File: src/rtl/datapath_p_if.sv
// datapath_p_if: controller/memory-facing strobes and results of the parametrised datapath.
interface datapath_p_if #(
  parameter int WIDTH = 16,
  parameter int NREGS = 8,
  parameter int PCW   = 8
);
  localparam int RW = $clog2(NREGS);
  logic             write;
  logic [RW-1:0]    writenum;
  logic [RW-1:0]    readnum;
  logic [1:0]       vsel;
  logic [WIDTH-1:0] mdata;
  logic [WIDTH-1:0] sximm5;
  logic [WIDTH-1:0] sximm8;
  logic             loada;
  logic             loadb;
  logic             loadc;
  logic             loads;
  logic             loadIR;
  logic             loadPC;
  logic             asel;
  logic             bsel;
  logic [1:0]       shift;
  logic [2:0]       ALUop;
  logic [1:0]       pcsel;
  logic [WIDTH-1:0] datapath_out;
  logic [3:0]       status;
  logic [PCW-1:0]   PC;
  logic [WIDTH-1:0] IRout;
  modport master (
    output write, writenum, readnum, vsel, mdata, sximm5, sximm8,
           loada, loadb, loadc, loads, loadIR, loadPC, asel, bsel, shift, ALUop, pcsel,
    input  datapath_out, status, PC, IRout
  );
  modport slave (
    input  write, writenum, readnum, vsel, mdata, sximm5, sximm8,
           loada, loadb, loadc, loads, loadIR, loadPC, asel, bsel, shift, ALUop, pcsel,
    output datapath_out, status, PC, IRout
  );
endinterface

File: src/rtl/datapath_p.sv
// datapath_p: register file, A/B/C pipeline, shifter, NZVC ALU, PC and IR, all generic in width.
module datapath_p #(
  parameter int WIDTH = 16,
  parameter int NREGS = 8,
  parameter int PCW   = 8
) (
  input logic          clk,
  input logic          reset,
  datapath_p_if.slave  bus
);
  logic [WIDTH-1:0] regs_q [NREGS];
  logic [WIDTH-1:0] regs_d [NREGS];
  logic [WIDTH-1:0] a_q, a_d, b_q, b_d, c_q, c_d, ir_q, ir_d;
  logic [3:0]       status_q, status_d;
  logic [PCW-1:0]   pc_q, pc_d, pc_inc, pc_rel;
  logic [WIDTH-1:0] wdata, rdata, b_sh, ain, bin, op2, res;
  logic [WIDTH:0]   sum;
  logic             cin, arith, v_flag, c_flag;
  assign rdata = regs_q[bus.readnum];
  assign wdata = bus.vsel == 2'b00 ? c_q :
                 bus.vsel == 2'b01 ? bus.sximm8 :
                 bus.vsel == 2'b10 ? WIDTH'(pc_q) : bus.mdata;
  assign b_sh = bus.shift == 2'b00 ? b_q :
                bus.shift == 2'b01 ? {b_q[WIDTH-2:0], 1'b0} :
                bus.shift == 2'b10 ? {1'b0, b_q[WIDTH-1:1]} : {b_q[WIDTH-1], b_q[WIDTH-1:1]};
  assign ain = bus.asel ? '0 : a_q;
  assign bin = bus.bsel ? bus.sximm5 : b_sh;
  // SUB is A + ~B + 1, so carry-out doubles as the "no borrow" flag
  assign op2   = bus.ALUop == 3'b001 ? ~bin : bin;
  assign cin   = bus.ALUop == 3'b001 ? 1'b1 : bus.ALUop == 3'b110 ? status_q[0] : 1'b0;
  assign sum   = {1'b0, ain} + {1'b0, op2} + {{WIDTH{1'b0}}, cin};
  assign arith = bus.ALUop == 3'b000 || bus.ALUop == 3'b001 || bus.ALUop == 3'b110;
  always_comb begin
    case (bus.ALUop)
      3'b010:  res = ain & bin;
      3'b011:  res = ~bin;
      3'b100:  res = ain | bin;
      3'b101:  res = ain ^ bin;
      3'b111:  res = bin;
      default: res = sum[WIDTH-1:0];
    endcase
  end
  assign v_flag = arith && (ain[WIDTH-1] == op2[WIDTH-1]) && (sum[WIDTH-1] != ain[WIDTH-1]);
  assign c_flag = arith && sum[WIDTH];
  assign pc_inc = pc_q + PCW'(1);
  assign pc_rel = pc_inc + bus.sximm8[PCW-1:0];
  always_comb begin
    regs_d = regs_q;
    if (bus.write) regs_d[bus.writenum] = wdata;
    a_d      = bus.loada ? rdata : a_q;
    b_d      = bus.loadb ? rdata : b_q;
    c_d      = bus.loadc ? res : c_q;
    status_d = bus.loads ? {res[WIDTH-1], res == '0, v_flag, c_flag} : status_q;
    ir_d     = bus.loadIR ? bus.mdata : ir_q;
    pc_d     = !bus.loadPC ? pc_q :
               bus.pcsel == 2'b00 ? pc_inc :
               bus.pcsel == 2'b01 ? c_q[PCW-1:0] :
               bus.pcsel == 2'b10 ? pc_rel : pc_q;
  end
  always_ff @(posedge clk) begin
    if (reset) begin
      for (int i = 0; i < NREGS; i++) regs_q[i] <= '0;
      a_q      <= '0;
      b_q      <= '0;
      c_q      <= '0;
      status_q <= '0;
      ir_q     <= '0;
      pc_q     <= '0;
    end else begin
      regs_q   <= regs_d;
      a_q      <= a_d;
      b_q      <= b_d;
      c_q      <= c_d;
      status_q <= status_d;
      ir_q     <= ir_d;
      pc_q     <= pc_d;
    end
  end
  assign bus.datapath_out = c_q;
  assign bus.status       = status_q;
  assign bus.PC           = pc_q;
  assign bus.IRout        = ir_q;
endmodule
File: src/flat_wrapper.sv
// flat-port wrapper written by rule: the top's interface ports become plain ports
module datapath_p_flat 
#(
  parameter int WIDTH = 16,
  parameter int NREGS = 8,
  parameter int PCW   = 8
)
  (clk, reset, bus_write, bus_writenum, bus_readnum, bus_vsel, bus_mdata, bus_sximm5, bus_sximm8, bus_loada, bus_loadb, bus_loadc, bus_loads, bus_loadIR, bus_loadPC, bus_asel, bus_bsel, bus_shift, bus_ALUop, bus_pcsel, bus_datapath_out, bus_status, bus_PC, bus_IRout);
  datapath_p_if #(.WIDTH(WIDTH), .NREGS(NREGS), .PCW(PCW)) bus_i ();
  input logic clk;
  input logic reset;
  input wire logic [$bits(bus_i.write)-1:0] bus_write;
  input wire logic [$bits(bus_i.writenum)-1:0] bus_writenum;
  input wire logic [$bits(bus_i.readnum)-1:0] bus_readnum;
  input wire logic [$bits(bus_i.vsel)-1:0] bus_vsel;
  input wire logic [$bits(bus_i.mdata)-1:0] bus_mdata;
  input wire logic [$bits(bus_i.sximm5)-1:0] bus_sximm5;
  input wire logic [$bits(bus_i.sximm8)-1:0] bus_sximm8;
  input wire logic [$bits(bus_i.loada)-1:0] bus_loada;
  input wire logic [$bits(bus_i.loadb)-1:0] bus_loadb;
  input wire logic [$bits(bus_i.loadc)-1:0] bus_loadc;
  input wire logic [$bits(bus_i.loads)-1:0] bus_loads;
  input wire logic [$bits(bus_i.loadIR)-1:0] bus_loadIR;
  input wire logic [$bits(bus_i.loadPC)-1:0] bus_loadPC;
  input wire logic [$bits(bus_i.asel)-1:0] bus_asel;
  input wire logic [$bits(bus_i.bsel)-1:0] bus_bsel;
  input wire logic [$bits(bus_i.shift)-1:0] bus_shift;
  input wire logic [$bits(bus_i.ALUop)-1:0] bus_ALUop;
  input wire logic [$bits(bus_i.pcsel)-1:0] bus_pcsel;
  output wire logic [$bits(bus_i.datapath_out)-1:0] bus_datapath_out;
  output wire logic [$bits(bus_i.status)-1:0] bus_status;
  output wire logic [$bits(bus_i.PC)-1:0] bus_PC;
  output wire logic [$bits(bus_i.IRout)-1:0] bus_IRout;
  assign bus_i.write = bus_write;
  assign bus_i.writenum = bus_writenum;
  assign bus_i.readnum = bus_readnum;
  assign bus_i.vsel = bus_vsel;
  assign bus_i.mdata = bus_mdata;
  assign bus_i.sximm5 = bus_sximm5;
  assign bus_i.sximm8 = bus_sximm8;
  assign bus_i.loada = bus_loada;
  assign bus_i.loadb = bus_loadb;
  assign bus_i.loadc = bus_loadc;
  assign bus_i.loads = bus_loads;
  assign bus_i.loadIR = bus_loadIR;
  assign bus_i.loadPC = bus_loadPC;
  assign bus_i.asel = bus_asel;
  assign bus_i.bsel = bus_bsel;
  assign bus_i.shift = bus_shift;
  assign bus_i.ALUop = bus_ALUop;
  assign bus_i.pcsel = bus_pcsel;
  assign bus_datapath_out = bus_i.datapath_out;
  assign bus_status = bus_i.status;
  assign bus_PC = bus_i.PC;
  assign bus_IRout = bus_i.IRout;
  datapath_p #(.WIDTH(WIDTH), .NREGS(NREGS), .PCW(PCW)) u_core (.clk(clk), .reset(reset), .bus(bus_i));
endmodule
File: config.mk
export PLATFORM = ihp-sg13g2
export DESIGN_NAME = datapath_p_flat
export DESIGN_NICKNAME = d
export VERILOG_FILES = /design/src/rtl/datapath_p_if.sv /design/src/rtl/datapath_p.sv /design/src/flat_wrapper.sv
export SDC_FILE = /design/constraint.sdc
export NUM_CORES = 1
export LEC_CHECK = 0
export ABC_AREA = 1
export BUFFER_PORTS_ARGS = -buffer_cell sg13g2_buf_2
export CAP_MARGIN = 5
export CELL_PAD_IN_SITES_DETAIL_PLACEMENT = 1
export CELL_PAD_IN_SITES_GLOBAL_PLACEMENT = 1
export CORE_UTILIZATION = 25
export CTS_CLUSTER_SIZE = 5
export DETAILED_ROUTE_END_ITERATION = 10
export GPL_TIMING_DRIVEN = 0
export PLACE_DENSITY_LB_ADDON = 0.1
export SLEW_MARGIN = 20
export SYNTH_ARGS = -nofsm -noshare
export SYNTH_HDL_FRONTEND = slang
export SYNTH_SLANG_ARGS = --single-unit
File: constraint.sdc
create_clock -name clk -period 5.75 [get_ports clk]
set_input_delay 0.2875 -clock clk [delete_from_list [all_inputs] [get_ports clk]]
set_output_delay 0.2875 -clock clk [all_outputs]
set_load 0.02 [all_outputs]
==> run summary <==
The internal portion of the total power is 3580 uW. Dividing total power by cell area gives a power density of 166 mW/mm^2. The congestion estimate from routability-driven global placement came to 0.465. The run gives 3 as the number of levels the H-tree was split into.

Destination of the worst hold path: u_core.bus.PC[3]. Measured along the x axis, the die boundary spans 328 microns. The worst pin sits at a relative slew slack of 76.5%. Counting I/O delays and the setup requirement, the final critical path takes 2.91 ns. The library cell used most frequently in the layout, excluding fill and tap cells, is sg13g2_o21ai_1. In the routed design, unresolved DRC markers number 0. STA puts the critical path data required time at 5.90 ns. Across every metal layer, demand over resource in global routing totals 8.69%. TritonCTS created 50 clock buffers. Detailed routing placed a total of 1.57 mm of wire on Metal4. After detailed routing, the average wire length per cell comes to 36.3 microns. Setup repair after global routing left no endpoint under its margin. Static timing analysis puts the maximum clock frequency at 343 MHz.

In this run the most critical hold path is launched from reset. The class of the tightest hold or removal check was input port to register. In the routed layout, each cell is associated on average with a via count of 6.10. The tools report the initial antenna violation count as 0.

Of the total power, combinational logic draws 10.0%. Summed instance area of the synthesized netlist: 0.0214 sq mm. The layout overhead on the synthesized area was 26.7%. The design draws 4520 uW. The logs give 0 for the count of endpoints failing hold in the final timing report and 0 for the number of inserted diodes. The logs give 0 for the number of well-tap cells placed and 3.04 ns for the reg-to-reg setup timing slack. In this run, post-CTS repair resized a total of 0 instances. Of the total power, the clock network draws 44.7%. For this run the aggregate overflow at the end of global routing stands at 0.

The share of synthesized area in the top cell type comes to 46.6%. Most used cell along the critical path: sg13g2_nand2_2. The net count of the finished layout is 2052. The filler cells instantiated in the layout total 6263.

For the power share of the sequential group, the log shows 45.3%. The via count of the first global-routing pass was 12900. After detailed routing, the Metal3 layer carries 32.5 mm of wire. On the worst path, the slowest cell contributes a delay of 0.22 ns.

The sink count of the clock tree was 204. At the worst endpoint, the arrival time is 3.07 ns. Summed over all instances, the cell type with the most area after synthesis is sg13g2_dfrbpq_1. Leaving out fill and tap cells, the most frequent cells in the layout are sg13g2_o21ai_1 (352), sg13g2_a21oi_1 (266), sg13g2_buf_1 (220). The synthesized area divided by synthesized cell count was 14.1 sq um; the total of warnings raised by yosys was 1. In this run the deepest clock path goes through 3 buffers.

The critical path capture point type was a register. Kind of start point of the critical path: an input port. The maximum number of pins on one net before global-route repair came out at 9. The count of final setup violators is 0, and the number of placement rows is 77.

The first TritonRoute pass finished after 5 iterations. After routing, the total negative slack on setup checks comes to 0 ns. The routed layout has 12100 vias. The clock latency on the worst-skew pair came out at 0.28 ns.

The run finished with clean final reports. The placed wire-length estimate was 58.1 mm; the depth of the worst register-to-register path was 26. The worst register-to-register path ends at u_core.bus.status[2]. Summed over all cells, the static leakage comes to 3.59 uW. The tools report the number of distinct library cell variants in the gate-level netlist after synthesis as 31. For this configuration, the core starts out at a cell density of 25.2%. In the final routing, the length of wire on Metal2 measures 37.9 mm. The count of nets left with antenna violations once routing finished came out at 0.

The run gives 46.6% as the post-synthesis sequential area ratio. The slowest stage of the critical path belongs to the cell sg13g2_buf_1. The I/O pin count was 118. The height of the die was 328 microns. The worst hold path was traced through 2 stages.

Yosys attributes the largest share of cell area to sg13g2_dfrbpq_1 (47%), sg13g2_o21ai_1 (15%), sg13g2_a21oi_1 (11%). The tools report the number of DRC markers after the initial detailed-route iteration as 622. The routed design has 72.0 mm of wire. The actual transition at the worst max-transition pin was 0.590 ns; the first-pass GRT wire length was 103 mm. The worst-case IR drop observed on VDD is 0.00280 V. The synthesized flop and latch total is 204.

The tree is rooted in a sg13g2_buf_16. The run gives 1521 as the gate count of the mapped netlist. The run gives 0 as the number of buffers added for setup after CTS. The number of slew-limit violations in the final report is 0, and the clock slew seen by the registers of the worst setup and hold paths is 0.02 ns. Net switching is 20.7% of the power. The die covers 0.108 sq mm. Hold repair after CTS inserted 0 buffers.

Count of port buffers added during placement: 102. The startpoint identified for the worst register-to-register timing path is u_core.b_q[1]. The worst path uses 50.7% of the clock period. By startpoint and endpoint, the worst setup path is classified as input port to register. Count of max-cap constraint violations: 0.

For the core area, the log shows 0.0851 sq mm. Of all nets on the critical path, the largest fanout is 8. For the final database, setup skew stands at 0.0101 ns.

Cells with a size suffix above 1 make up 9.53% of the layout. The run gives 0 as the max-fanout violation count. TritonCTS built the clock tree.

The analysis attributes to net switching a power of 937 uW.
-- cell families after synthesis --
| logic type | after synthesis | share of synthesized area (%) |
|---|---|---|
| xor+xnor | 29 | 1.96 |
| simple gates | 371 | 14.3 |
| flops | 204 | 46.6 |
| mux | 3 | 0.254 |
| buf+inv | 240 | 7.32 |
| compound gates | 673 | 29.5 |
| other cells | 1 | 0.0338 |
-- power groups by stage --
stage | Combinational, uW | Clock (uW) | Sequential, uW
5_1_grt | 510 | 2100 | 2050
6_report | 454 | 2020 | 2050
4_1_cts | 457 | 2030 | 2050
3_3_place_gp | 432 | 0 | 2060
3_5_place_dp | 455 | 0 | 2060
2_1_floorplan | 254 | 0 | 2050
-- metrics by stage --
| step | util, % | hold WS (ns) | std cells | setup WS (ns) | instance area, sq um |
|---|---|---|---|---|---|
| final | 31.9 | 0.183 | 1984 | 2.84 | 27200 |
| after floorplan | - | 0.301 | 1724 | 3.42 | 22900 |
| after detailed placement | 28.9 | 0.295 | 1926 | 2.60 | 24600 |
| after global routing | 31.9 | 0.136 | 1984 | 2.57 | 27200 |
| after global placement | 28.0 | 0.296 | 1826 | 2.84 | 23800 |
| after CTS | 31.9 | 0.135 | 1984 | 2.93 | 27200 |
-- metal layers --
metal	track usage (%)	part of all wire (%)
Metal5	0	0.0028
Metal2	21.1	53
Metal4	0.138	2.2
Metal3	14.1	45
-- critical path, delay by kind of cell --
kind	cells	cell delay [ns]
AND/OR/NAND/NOR	21	1.79
buffers and inverters	5	0.52
AO/OA/AOI/OAI	4	0.45
-- final cells by class --
cell class | count | area, sq um | area share (%)
Buffer | 126 | 945 | 3.48
Inverter | 114 | 624 | 2.30
Sequential cell | 204 | 9990 | 36.8
Timing Repair Buffer | 202 | 1650 | 6.08
Multi-Input combinational cell | 1076 | 9870 | 36.4
Clock buffer | 57 | 2590 | 9.52
Tie cell | 204 | 1480 | 5.45
Clock inverter | 1 | 5.44 | 0.0200
-- state kept, by name (all words and copies together) (netlist names) --
register	cells
u_core.bus.datapath_out	16
u_core.regs_q	128
u_core.bus.status	4
u_core.bus.PC	8
u_core.a_q	16
u_core.bus.IRout	16
u_core.b_q	16
-- worst max path at each step --
stage / start / depth (start not counted) / endpoint
floorplan: bus_ALUop[1] / 28 / u_core.bus.status[2]
global placement: bus_shift[0] / 28 / u_core.bus.status[2]
detailed placement: bus_ALUop[0] / 30 / u_core.bus.status[2]
CTS: bus_ALUop[0] / 30 / u_core.bus.status[2]
global route: bus_ALUop[0] / 34 / u_core.bus.status[2]
finish: bus_ALUop[0] / 30 / u_core.bus.status[2]
-- synthesized netlist by cell type --
master	count
sg13g2_a21o_1	2
sg13g2_a21oi_1	266
sg13g2_a21oi_2	2
sg13g2_a221oi_1	31
sg13g2_a22oi_1	20
sg13g2_and2_1	1
sg13g2_buf_1	120
sg13g2_buf_2	4
sg13g2_buf_4	1
sg13g2_buf_8	1
sg13g2_dfrbpq_1	204
sg13g2_inv_1	112
sg13g2_inv_2	2
sg13g2_mux2_1	3
sg13g2_nand2_1	115
sg13g2_nand2_2	14
sg13g2_nand2b_1	54
sg13g2_nand2b_2	1
sg13g2_nand3_1	57
sg13g2_nand3b_1	3
sg13g2_nand4_1	5
sg13g2_nor2_1	85
sg13g2_nor2_2	4
sg13g2_nor2b_1	15
sg13g2_nor2b_2	1
sg13g2_nor3_1	15
sg13g2_o21ai_1	352
sg13g2_or4_1	1
sg13g2_tiehi	1
sg13g2_xnor2_1	27
sg13g2_xor2_1	2
Power figures use the tool's default switching activity.
